<file path="config.mk">
export PLATFORM = ihp-sg13g2
export DESIGN_NAME = clause_scheduler
export DESIGN_NICKNAME = d
export VERILOG_FILES = /design/src/rtl/clause_scheduler.sv
export SDC_FILE = /design/constraint.sdc
export NUM_CORES = 1
export LEC_CHECK = 0
export ABC_AREA = 1
export BUFFER_PORTS_ARGS = -buffer_cell sg13g2_buf_4
export CAP_MARGIN = 20
export CORE_MARGIN = 24
export CORE_UTILIZATION = 52
export DETAILED_ROUTE_END_ITERATION = 16
export PLACE_DENSITY = 0.8
export SETUP_SLACK_MARGIN = 0.02
export SYNTH_ARGS = -nofsm -noshare
export SYNTH_HDL_FRONTEND = slang
export SYNTH_SLANG_ARGS = --single-unit
</file>
<file path="constraint.sdc">
create_clock -name clk -period 1.05 [get_ports clk]
set_input_delay 0.105 -clock clk [delete_from_list [all_inputs] [get_ports clk]]
set_output_delay 0.105 -clock clk [all_outputs]
set_load 0.1 [all_outputs]
</file>
<file path="src/rtl/clause_scheduler.sv">
// Time-multiplexed clause scheduler: one latched 2-feature sample is fed through a shared clause
// evaluator, one clause per cycle, and the alternating-polarity votes are summed into a class score.
module clause_scheduler #(
    parameter int unsigned NUM_CLAUSES       = 8,
    parameter bit          EMPTY_CLAUSE_ZERO = 1'b1,
    localparam int unsigned CW               = $clog2(NUM_CLAUSES)
) (
    input  logic                 clk,
    input  logic                 rst,
    input  logic                 cfg_we,
    input  logic [CW-1:0]        cfg_addr,
    input  logic [3:0]           cfg_data,
    input  logic                 in_valid,
    output logic                 in_ready,
    input  logic [1:0]           features,
    output logic [1:0]           clause_features,
    output logic [3:0]           clause_exclude,
    input  logic                 clause_result,
    output logic                 out_valid,
    input  logic                 out_ready,
    output logic signed [CW+1:0] class_sum,
    output logic                 prediction,
    output logic                 busy
);

    typedef enum logic [1:0] {StIdle, StEval, StDone} state_e;

    localparam logic signed [CW+1:0] SumOne  = 1;
    localparam logic signed [CW+1:0] SumZero = 0;
    localparam logic [CW-1:0]        IdxLast = CW'(NUM_CLAUSES - 1);

    state_e                 state_q, state_d;
    logic [CW-1:0]          idx_q, idx_d;
    logic signed [CW+1:0]   sum_q, sum_d;
    logic [1:0]             feat_q, feat_d;
    logic [3:0]             mask_q [NUM_CLAUSES];
    logic [3:0]             cur_mask;
    logic                   eff_result;

    always_ff @(posedge clk or posedge rst) begin
        if (rst) begin
            state_q <= StIdle;
            idx_q   <= '0;
            sum_q   <= '0;
            feat_q  <= '0;
        end else begin
            state_q <= state_d;
            idx_q   <= idx_d;
            sum_q   <= sum_d;
            feat_q  <= feat_d;
        end
    end

    // Table writes are only taken while idle so an in-flight sample sees a consistent table.
    always_ff @(posedge clk or posedge rst) begin
        if (rst) begin
            for (int i = 0; i < NUM_CLAUSES; i++) begin
                mask_q[i] <= 4'b1111;
            end
        end else if (cfg_we && state_q == StIdle && (32'(cfg_addr) < NUM_CLAUSES)) begin
            mask_q[cfg_addr] <= cfg_data;
        end
    end

    always_comb begin
        cur_mask   = mask_q[idx_q];
        eff_result = clause_result;
        if (EMPTY_CLAUSE_ZERO && cur_mask == 4'b1111) begin
            eff_result = 1'b0;
        end
    end

    always_comb begin
        state_d = state_q;
        idx_d   = idx_q;
        sum_d   = sum_q;
        feat_d  = feat_q;
        unique case (state_q)
            StIdle: begin
                if (in_valid) begin
                    feat_d  = features;
                    sum_d   = '0;
                    idx_d   = '0;
                    state_d = StEval;
                end
            end
            StEval: begin
                // Even clauses vote for the class, odd clauses against it.
                if (eff_result) begin
                    sum_d = idx_q[0] ? (sum_q - SumOne) : (sum_q + SumOne);
                end
                if (idx_q == IdxLast) begin
                    state_d = StDone;
                end else begin
                    idx_d = idx_q + 1'b1;
                end
            end
            StDone: begin
                if (out_ready) begin
                    state_d = StIdle;
                end
            end
            default: state_d = StIdle;
        endcase
    end

    always_comb begin
        in_ready        = (state_q == StIdle);
        out_valid       = (state_q == StDone);
        busy            = (state_q == StEval) || (state_q == StDone);
        clause_features = feat_q;
        clause_exclude  = (state_q == StEval) ? cur_mask : 4'b1111;
        class_sum       = sum_q;
        prediction      = (sum_q > SumZero);
    end

endmodule

</file>
# --- After elaboration in Yosys (flattened, before gate mapping) ---
# Index checks and enable logic that the tools add are counted.
totals:
  regBits: 44
  latchBits: 0
  mem_bits_rw: 0
  rom_bits: 0
  inputBits: 15
  output_inout_bits: 15
  word_cells: 58
  memories: 0
op_classes:
  n_addsub: 3
  multipliers: 0
  n_div: 0
  magnitude_cmp: 4
  eq_ne: 9
  shift: 0
  muxes: 19
  bitwise_logic: 2
  n_reduce_logical: 9
op_table:
  columns: ["cell", "count"]
  rows:
  - ["$bwmux 32", 1]
  - ["$mux 4", 4]
  - ["$mux 5", 3]
  - ["$bmux 4 s3", 1]
  - ["$demux 4 s3", 1]
  - ["$pmux 5 s2", 1]
  - ["$reduce_and 3->1", 3]
  - ["$ge 4x4->1 const B", 2]
  - ["$ne 2x2->1 const B", 4]
  - ["$not 3->4", 2]
  - ["$mux 2", 3]
  - ["$mux 3", 2]
  - ["$pmux 2 s3", 1]
  - ["$pmux 3 s2", 1]
  - ["$add 5x2->5 const B", 1]
  - ["$gt 5x1->1 const B", 1]
  - ["$sub 5x2->5 const B", 1]
  - ["$eq 4x4->1 const B", 1]
  - ["$lt 4x1->1 const B", 1]
  - ["$add 3x1->3 const B", 1]
  - ["$eq 3x3->1 const B", 1]
  - ["$eq 2x1->1 const B", 1]
  - ["$eq 2x2->1 const B", 1]
  - ["$logic_and 1x1->1", 2]
  - ["other kinds (6)", 6]

# --- Logic depth before layout (Yosys ltp) ---
# Gate-level depths: netlist of run 1.
logic_depth:
  word_depth: 8
  mapped_depth: 13
  mapped_depth_nobuf: 11

# --- Worst setup path after synthesis of run 1 ---
# OpenSTA, ideal clock, no wires.
synth_path:
  path_kind: "reg2out"
  from: "register state_q[1]"
  to: "output port busy"
  t_arrival_ps: 1342
  t_required_ps: 945
  slack_ps: -397
  path_stages_with_launch: 5
  n_path_buf: 0
  path_cell_list: "dfrbpq_1 > inv_1 > nor2_1 > inv_1 > nand2_1"
synth_via:
  elab_chain_len: 2
  elab_cells_between_ends: 3
synth_rtl:
  columns: ["element", "line_no", "text"]
  rows:
  - ["start: declaration", "32", "state_e state_q, state_d;"]
  - ["start signal: assignment", "42", "state_q <= StIdle;"]
  - ["start signal: assignment", "47", "state_q <= state_d;"]
  - ["$eq 2x2->1", null, null]
  - ["named net out_valid", "19", "output logic out_valid,"]
  - ["$logic_or 1x1->1", "110", "busy = (state_q == StEval) || (state_q == StDone);"]
  - ["end: declaration", "23", "output logic busy"]
# The timed path passes the listed nets, and every way through them passes these cells.

# --- Worst setup path in the final report of run 1 ---
layout_path:
  from: "register idx_q[2]"
  to: "output port clause_exclude[0]"
layout_via:
  elab_chain_len: 5
layout_rtl:
  columns: ["element", "line_no", "text"]
  rows:
  - ["start: declaration", "33", "logic [CW-1:0] idx_q, idx_d;"]
  - ["start signal: assignment", "48", "idx_q <= idx_d;"]
  - ["$not 3->4 (not written as such)", "66", "cur_mask = mask_q[idx_q];"]
  - ["$bmux 4 s3", "66", null]
  - ["$mux 4 (not written as such) (2 in a row)", "66", null]
  - ["$mux 4", "112", "clause_exclude = (state_q == StEval) ? cur_mask : 4'b1111;"]
  - ["end: declaration", "17", "output logic [3:0] clause_exclude,"]
# Every way passes these cells. The select of a mux whose other input is x is not followed.

==> flow_summary.json, run 1 <==
{
  "ant_nets": 0,
  "startpoint": "idx_q[2]",
  "syn-num-nets": 301,
  "overflow": 0,
  "place_ws_ns": -0.0949,
  "drc": 0,
  "wl_metal3_mm": 3.71,
  "fin_nets": 382,
  "grt_pass1_vias": 2133,
  "num_rows": 23,
  "clock.fmax_mhz": 771,
  "vdd_drop_max_mv": 22.2,
  "switching_share_pct": 38.9,
  "end_kind": "output port",
  "gp_congestion": 0.536,
  "taps": 0,
  "synthMostInstantiatedCell": "nand2_1",
  "drive_gt1_share_pct": 28.5,
  "rsz0062_at_grt": "true",
  "synthFlopType": "dfrbpq_1",
  "maxCapViolCount": 0,
  "grt_use_total_pct": 6.03,
  "syn_area_per_cell_sq_um": 15.0,
  "wire_per_inst_um": 22.7,
  "drv_slew": 0,
  "timing_hold_violations_final": 0,
  "grt_max_degree": 9,
  "synth_area_leaders": "dfrbpq_1 50%, nand2_1 16%, o21ai_1 8.2%, nand3_1 6.3%, buf_1 2.4%",
  "status": "finished with violations",
  "antenna_found_initial": 0,
  "htreeDepth": 3,
  "tightest_slew_ns": 0.222,
  "crit_required_ns": 0.94,
  "slew-limit-headroom_pct": 91.2,
  "intPower_mw": 5.42,
  "synth_top_cell_by_area": "dfrbpq_1",
  "first_pass_iters": 4,
  "drt_iter0_drc": 121,
  "fin_crit_sh_pct": 123,
  "synth_cell_type_count": 24,
  "r2r-start": "idx_q[2]",
  "yosys_warnings": 1,
  "clockPowerShare_pct": 8.4,
  "clock_path_buffers": 2,
  "final_util_pct": 68.1,
  "die_h_um": 139,
  "cts_buffers": 9,
  "clk_latency_ns": 0.23,
  "final_cell_area_sq_um": 5370,
  "seqPwrFrac_pct": 41.5,
  "wl_mm": 8.44,
  "cp-start-kind": "flip-flop",
  "power_switching_mw": 3.46,
  "grt_pass1_wl_mm": 13.1,
  "fin_ws_ns": -0.246,
  "criticalPathCategory": "flip-flop to output port",
  "cts-root-buf": "buf_4",
  "violations": "setup timing",
  "syn_inst": 286,
  "timing.critical_path.fanout_max": 8,
  "ff2ff_setup_slack_ns": -0.23,
  "ys_ff_latch": 44,
  "synth_common_cells": "96 x nand2_1, 44 x dfrbpq_1, 39 x o21ai_1, 30 x nand3_1, 14 x buf_1",
  "reg2reg_to": "class_sum[3]",
  "synth_top_area_share_pct": 50.2,
  "layout_min_cycle_time_ns": 1.30,
  "endpoint": "clause_exclude[0]",
  "ios": 30,
  "dp_hpwl_mm": 6.26,
  "dieArea_sq_um": 19300,
  "die_w_um": 139,
  "finalPower_mw": 8.88,
  "cts.sinks": 44,
  "setup_tns_ns": -2.00,
  "worst_r2r_path_depth": 13,
  "synth_seq_area_share_pct": 50.2,
  "skew_ns": 0.00476,
  "n_antenna_cell": 0,
  "hold_class": "input pin to flip-flop",
  "start_util_pct": 54.5,
  "setup_viol": 9,
  "pwr_density_cell_nw_per_um2": 1650,
  "path_clk_slew_ns": 0.05,
  "routed-wl-metal4_um": 428,
  "post_dp_cell_area_sq_um": 4900,
  "syn_area_sq_um": 4290,
  "cts_hold_buffers": 0,
  "io_buffer_count": 29,
  "cts_tree": "done",
  "viasPerCell": 5.73,
  "wirelength_metal2_mm": 4.30,
  "drv_fanout": 0,
  "arrival_ns": 1.19,
  "core_area_sq_um": 7890,
  "via_count": 2132,
  "power_frac_comb_pct": 50.0,
  "area_delta_synth_final_pct": 25.1,
  "p_leak_nw": 190
}
==> registers in the layout, indices dropped and copies added (netlist names) <==
register         count
class_sum            5
state_q              2
idx_q                3
clause_features      2
mask_q              32
==> worst min path at each step <==
stage	start	to	cells past startpoint	slack, ns
2_1_floorplan	in_valid	idx_q[2]	1	0.18
3_3_place_gp	out_ready	state_q[1]	2	0.27
3_5_place_dp	out_ready	state_q[1]	2	0.27
4_1_cts	out_ready	state_q[1]	2	0.03
5_1_grt	out_ready	state_q[1]	2	0.01
6_report	out_ready	state_q[1]	2	0.04
==> what timing repair did <==
item | in CTS | in global routing
gates resized for setup | 15 | 24
endpoints found under the setup margin | 10 | 27
pin swaps | 5 | 16
setup buffers | 7 | 4
==> routing by layer <==
layer	part of all wire, %	global-route usage (%)
Metal5	0	0
Metal4	5.1	0.451
Metal3	44	9.95
Metal2	51	14.2
==> cell usage in the layout, fill, tap and decap left out, types with 2 or more instances in the layout <==
cell type | Yosys | routed
dfrbpq_1 | 44 | 36
nor2_2 | 5 | 7
mux2_1 | 2 | 2
nor3_1 | 3 | 3
nor2b_2 | 3 | 3
o21ai_1 | 39 | 39
nor2_1 | 12 | 10
buf_8 | 2 | 13
inv_1 | 9 | 12
nand3_1 | 30 | 30
nand2_2 | 5 | 24
inv_2 | 2 | 3
a21oi_2 | 3 | 4
xor2_1 | 3 | 3
nand2_1 | 96 | 77
buf_1 | 14 | 45
dfrbpq_2 | 0 | 8
buf_2 | 0 | 9
nor2b_1 | 4 | 4
buf_4 | 0 | 33
==> stage by stage <==
step	std cells	hold WS, ns
6_report	372	0.0380
3_5_place_dp	345	0.272
2_1_floorplan	286	0.184
3_3_place_gp	345	0.268
4_1_cts	368	0.0291
5_1_grt	372	0.0133
==> power by group through the flow <==
| stage | Sequential [mW] | Combinational [mW] | Clock [mW] |
|---|---|---|---|
| after detailed placement | 3.68 | 3.81 | 0 |
| after global placement | 3.66 | 3.74 | 0 |
| after global routing | 3.75 | 4.74 | 0.828 |
| final | 3.69 | 4.44 | 0.749 |
| after CTS | 3.66 | 4.13 | 0.754 |
| after floorplan | 3.93 | 2.53 | 0 |
==> final cells by class <==
type	count	area [sq um]
Fill cell	403	2520
Sequential cell	44	2170
Multi-Input combinational cell	212	1900
Timing Repair Buffer	88	1040
Clock buffer	12	152
Inverter	12	83.5
Clock inverter	4	21.8
==> kinds of logic (layout without fill, tap and decap cells) <==
logic type      Yosys count  count (layout)  synth area share [%]
compound gates           45              45                  9.93
buf+inv                  30             116                  7.48
mux                       2               2                 0.845
flops                    44              44                  50.2
xor+xnor                  4               4                  1.35
simple gates            161             161                  30.2
==> worst max-delay path, stage by stage (launching register included) <==
cell,delay [ns]
dfrbpq_2,0.26
inv_8,0.06
buf_1,0.07
nand2_1,0.06
nand3_1,0.06
nand2_1,0.08
a21oi_2,0.10
buf_2,0.10
nand2_2,0.05
buf_8,0.11
No activity file was read; power rests on OpenSTA's default activity.
==> run 2, diff against run 1 <==
--- a/config.mk
+++ b/config.mk
@@ -9,9 +9,9 @@
 export BUFFER_PORTS_ARGS = -buffer_cell sg13g2_buf_4
 export CAP_MARGIN = 20
 export CORE_MARGIN = 24
-export CORE_UTILIZATION = 52
+export CORE_UTILIZATION = 55
 export DETAILED_ROUTE_END_ITERATION = 16
-export PLACE_DENSITY = 0.8
+export PLACE_DENSITY = 0.81
 export SETUP_SLACK_MARGIN = 0.02
 export SYNTH_ARGS = -nofsm -noshare
 export SYNTH_HDL_FRONTEND = slang
==> constraint.sdc (replaced) <==
create_clock -name clk -period 1.25 [get_ports clk]
set_input_delay 0.125 -clock clk [delete_from_list [all_inputs] [get_ports clk]]
set_output_delay 0.125 -clock clk [all_outputs]
set_load 0.1 [all_outputs]
==> run 2 against run 1 <==
Effect of this change: the run now ends clean; register-to-register slack improved by 0.29 ns; wire length is 7.1% lower; flip-flop and latch count is the same; critical path type unchanged; count of clock-buffer cells in the layout down 3.
==> flow_summary.json, run 2 (synthesized netlist as in run 1, its figures left out) <==
{
  "power_frac_comb_pct": 47.5,
  "cp_slowest_cell": "dfrbpq_2",
  "final_cell_area_sq_um": 5050,
  "fin_nets": 351,
  "intPower_mw": 4.26,
  "skew_ns": 0.00540,
  "ios": 30,
  "cts_tree": "done",
  "drt_iter0_drc": 142,
  "r2r-start": "idx_q[0]",
  "holdPathEnd": "state_q[1]",
  "max_stage_delay_ns": 0.24,
  "cp_top_family": "simple AND/OR/NAND/NOR gates",
  "first_pass_iters": 4,
  "ant_nets": 0,
  "post_dp_cell_area_sq_um": 4680,
  "antenna_found_initial": 0,
  "drc": 0,
  "rsz0062_at_grt": "true",
  "slew-limit-headroom_pct": 91.0,
  "switching_share_pct": 39.2,
  "clock.fmax_mhz": 830,
  "fill_cells": 359,
  "timing_hold_violations_final": 0,
  "cts.sinks": 44,
  "gp_congestion": 0.516,
  "drive_gt1_share_pct": 25.4,
  "criticalPathCategory": "flip-flop to output port",
  "cts_buffers": 9,
  "pwr_density_cell_nw_per_um2": 1380,
  "dp_hpwl_mm": 5.94,
  "start_util_pct": 58.5,
  "power_switching_mw": 2.74,
  "area_delta_synth_final_pct": 17.7,
  "clk_latency_ns": 0.23,
  "setup_viol": 0,
  "arrival_ns": 1.08,
  "core_area_sq_um": 7340,
  "via_count": 2056,
  "min-delay-start": "out_ready",
  "largest_reg_flops": 32,
  "die_w_um": 136,
  "grt_pass1_vias": 2020,
  "ff2ff_setup_slack_ns": 0.06,
  "clockPowerShare_pct": 8.2,
  "cp-start-kind": "flip-flop",
  "finalPower_mw": 7.00,
  "grt_pass1_wl_mm": 12.2,
  "die_h_um": 136,
  "tightest_slew_ns": 0.225,
  "hold_class": "input pin to flip-flop",
  "layout_commonest_cell": "nand2_1",
  "setup_tns_ns": 0,
  "n_antenna_cell": 0,
  "clock_path_buffers": 2,
  "wire_per_inst_um": 23.2,
  "layout_min_cycle_time_ns": 1.21,
  "end_kind": "output port",
  "crit_path_cell_trace": "buf_1, nor2_2, nand3_1, nand2_1, a21oi_2, nand2_2, buf_8",
  "drv_fanout": 0,
  "drv_slew": 0,
  "timing.critical_path.fanout_max": 8,
  "cts-root-buf": "buf_4",
  "overflow": 0,
  "viasPerCell": 6.08,
  "status": "complete, no violations",
  "htreeDepth": 3,
  "whs_path_depth": 2,
  "num_rows": 22,
  "reg2reg_to": "class_sum[1]",
  "wl_mm": 7.85,
  "top_register": "mask_q",
  "io_buffer_count": 29,
  "path_clk_slew_ns": 0.04,
  "crit_required_ns": 1.12,
  "hold_ws_ns": 0.0564,
  "vdd_drop_max_mv": 19.4,
  "crit_buf_inv": 2,
  "seqPwrFrac_pct": 44.3,
  "grt_use_total_pct": 5.97,
  "taps": 0,
  "dieArea_sq_um": 18600,
  "final_util_pct": 68.8,
  "p_leak_nw": 177,
  "final_cell_mix": "82 x nand2_1, 40 x dfrbpq_1, 39 x o21ai_1, 34 x buf_4, 30 x nand3_1",
  "fin_crit_sh_pct": 96.4,
  "grt_max_degree": 9,
  "worst_r2r_path_depth": 11,
  "maxCapViolCount": 0
}
run 2: changes by cell type in the layout (fill, tap and decap cells not counted), sizes merged:
cell and delta:
buf -34
run 2: timing repair:
action	4_1_cts	5_1_grt
setup buffers	0	2
pin swaps	0	13
endpoints found under the setup margin	4	9
hold buffers	0	0
resized for setup	5	31
run 2: how the worst max path moves through the flow:
stage | from | to | slack, ns | depth (start not counted)
after global routing | idx_q[2] | clause_exclude[1] | -0.04 | 7
after floorplan | idx_q[2] | clause_exclude[1] | -0.07 | 7
final | idx_q[0] | clause_exclude[0] | 0.04 | 7
after CTS | idx_q[1] | clause_exclude[0] | 0.02 | 7
after detailed placement | idx_q[0] | class_sum[4] | 0.06 | 11
after global placement | idx_q[0] | class_sum[4] | 0.07 | 10
run 2: metal layers:
metal	global-route usage (%)	vias up	wire [um]
Metal4	0.279	0	336
Metal3	9.91	49	3790
Metal2	14.2	946	3730
Metal1	-	1061	-
Metal5	0	-	0
run 2: final cells by class:
cell class              instances  area (sq um)  share of cell area, %
flip-flops and latches         44          2160                   42.8
multi-input cells             212          1880                   37.2
repair buffers                 57           775                   15.3
clock buffers                   9           131                   2.58
inverters                      12          83.5                   1.65
clock inverters                 4          21.8                  0.431
run 2: power groups by stage:
stage	logic (mW)	clock network, mW	registers, mW
final	3.33	0.573	3.10
after global routing	3.57	0.642	3.16
after CTS	3.00	0.581	3.08
after detailed placement	2.92	0	3.10
after global placement	2.87	0	3.09
after floorplan	2.09	0	3.29
run 2: worst register-to-register path, delay by kind of cell (launching register included):
kind	cells	stage delay, ns
flops	1	0.24
compound gates	1	0.05
simple gates	9	0.71
buf+inv	1	0.09
run 2: stage by stage:
stage                     std cells  setup slack (ns)
after floorplan                 286           -0.0660
after global placement          323            0.0664
after detailed placement        323            0.0562
after CTS                       336            0.0222
after global routing            338           -0.0414
final                           338            0.0450
==> run 3, diff against run 2 <==
--- a/config.mk
+++ b/config.mk
@@ -8,10 +8,12 @@
 export ABC_AREA = 1
 export BUFFER_PORTS_ARGS = -buffer_cell sg13g2_buf_4
 export CAP_MARGIN = 20
+export CELL_PAD_IN_SITES_DETAIL_PLACEMENT = 0
+export CELL_PAD_IN_SITES_GLOBAL_PLACEMENT = 1
 export CORE_MARGIN = 24
-export CORE_UTILIZATION = 55
+export CORE_UTILIZATION = 46
 export DETAILED_ROUTE_END_ITERATION = 16
-export PLACE_DENSITY = 0.81
+export PLACE_DENSITY = 0.85
 export SETUP_SLACK_MARGIN = 0.02
 export SYNTH_ARGS = -nofsm -noshare
 export SYNTH_HDL_FRONTEND = slang
==> run 3 against run 2 <==
Effect of this change: the flow now finishes with violations (setup timing); non-clock buffer count rose by 7; utilization shrank 9.9 points; first-iteration DRC count grew 11%; critical endpoint is now clause_exclude[1].
==> flow_summary.json, run 3 (synthesized netlist as in run 1, its figures left out) <==
{
  "start_util_pct": 49.1,
  "htreeDepth": 3,
  "io_buffer_count": 29,
  "criticalPathCategory": "flip-flop to output port",
  "fin_ws_ns": -0.000701,
  "top_register": "mask_q",
  "cts_tree": "done",
  "wl_mm": 8.08,
  "drive_gt1_share_pct": 25.9,
  "clock_path_buffers": 2,
  "cts-root-buf": "buf_4",
  "largest_reg_flops": 32,
  "dp_hpwl_mm": 6.25,
  "ios": 30,
  "placed_cells": 324,
  "path_clk_slew_ns": 0.05,
  "n_antenna_cell": 0,
  "violations": "setup timing",
  "grt_use_total_pct": 5.34,
  "grt_pass1_vias": 2108,
  "overflow": 0,
  "grt_max_degree": 9,
  "drt_iter0_drc": 157,
  "num_rows": 24,
  "viasPerCell": 5.87,
  "dieArea_sq_um": 20900,
  "p_leak_nw": 253,
  "layout_commonest_cell": "nand2_1",
  "drv_slew": 0,
  "setup_viol": 1,
  "cts_buffers": 9,
  "taps": 0,
  "clk_latency_ns": 0.23,
  "wl_metal3_mm": 3.98,
  "cts.sinks": 44,
  "grt_pass1_wl_mm": 12.7,
  "crit_required_ns": 1.12,
  "cp-start-kind": "flip-flop",
  "gp_congestion": 0.529,
  "end_kind": "output port",
  "layout_min_cycle_time_ns": 1.25,
  "wire_per_inst_um": 23.2,
  "first_pass_iters": 4,
  "final_cell_mix": "80 x nand2_1, 40 x dfrbpq_1, 39 x o21ai_1, 34 x buf_4, 30 x nand3_1",
  "hold_class": "input pin to flip-flop",
  "clock.fmax_mhz": 800,
  "die_w_um": 145,
  "pwr_density_cell_nw_per_um2": 1370,
  "arrival_ns": 1.13,
  "timing.critical_path.fanout_max": 5,
  "die_h_um": 145,
  "antenna_found_initial": 0,
  "routed-wl-metal4_um": 90,
  "ant_nets": 0,
  "slew-limit-headroom_pct": 91.4,
  "vdd_drop_max_mv": 22.9,
  "area_delta_synth_final_pct": 20.1,
  "via_count": 2043,
  "fin_nets": 358,
  "final_util_pct": 58.9,
  "core_area_sq_um": 8750,
  "drc": 0,
  "drv_fanout": 0,
  "status": "finished with violations",
  "maxCapViolCount": 0,
  "fill_cells": 495,
  "skew_ns": 0.00567,
  "cts_hold_buffers": 0,
  "timing_hold_violations_final": 0,
  "instances_no_fill": 348,
  "tightest_slew_ns": 0.215,
  "rsz0062_at_grt": "true",
  "wirelength_metal2_mm": 4.01,
  "fin_crit_sh_pct": 100
}
==> run 3: cell count changes in the layout (fill, tap and decap cells not counted), sizes merged <==
cell | previous run | this run
buf | 66 | 76
==> run 3: cell type report <==
| cell class | count | area [sq um] | share of cell area, % |
|---|---|---|---|
| repair buffers | 64 | 855 | 16.6 |
| flip-flops and latches | 44 | 2160 | 41.9 |
| clock buffers | 12 | 152 | 2.95 |
| multi-input cells | 212 | 1890 | 36.5 |
| inverters | 12 | 81.6 | 1.58 |
| clock inverters | 4 | 21.8 | 0.422 |
==> run 3: report_power, final <==
group	switching [mW]	internal (mW)
combinational	2.09	1.27
sequential	0.344	2.76
clock	0.322	0.301
==> run 3: what timing repair did <==
| action | CTS | global route |
|---|---|---|
| gates resized for setup | 13 | 21 |
| setup endpoints to repair | 5 | 8 |
| cloned | 0 | 0 |
| pin swaps | 1 | 15 |
| setup buffers | 2 | 6 |
==> run 3: worst paths after layout <==
check | cells past startpoint | slack (ns) | from | end
worst max-delay path | 7 | -0.0007 | idx_q[2] | clause_exclude[1]
worst min-delay path | 2 | 0.05 | out_ready | state_q[1]
worst max register to register | 13 | 0.06 | idx_q[2] | class_sum[4]
worst min register to register | 2 | 0.30 | mask_q[25] | mask_q[25]
max in group asynchronous | 4 | 0.71 | rst | mask_q[16]
min in group asynchronous | 2 | 0.25 | rst | mask_q[12]
==> run 3: metal layers <==
metal	share of wire [%]	global-route usage, %	up-vias
Metal1	-	-	1080
Metal2	50	12.2	944
Metal3	49	9.44	19
Metal4	1.1	0	0
Metal5	0	0	-
==> run 3: critical path: stages (launching register included) <==
cell and delay (ns):
dfrbpq_2 0.27, buf_8 0.11, nand2_2 0.05, nand3_1 0.05, nand2_1 0.08, nand2_2 0.05, nand3_1 0.13, buf_8 0.15
==> run 3: stage by stage <==
| stage | TNS (ns) | worst slack (ns) | hold WS, ns | total power, mW | area (sq um) |
|---|---|---|---|---|---|
| after detailed placement | 0 | 0.0209 | 0.282 | 6.05 | 4720 |
| after floorplan | -0.0660 | -0.0660 | 0.204 | 5.38 | 4310 |
| after global placement | 0 | 0.0298 | 0.278 | 6.02 | 4720 |
| after CTS | 0 | 0.00751 | 0.0489 | 6.88 | 5000 |
| final | -0.000701 | -0.000701 | 0.0548 | 7.09 | 5160 |
| after global routing | -0.228 | -0.0813 | 0.0356 | 7.48 | 5160 |
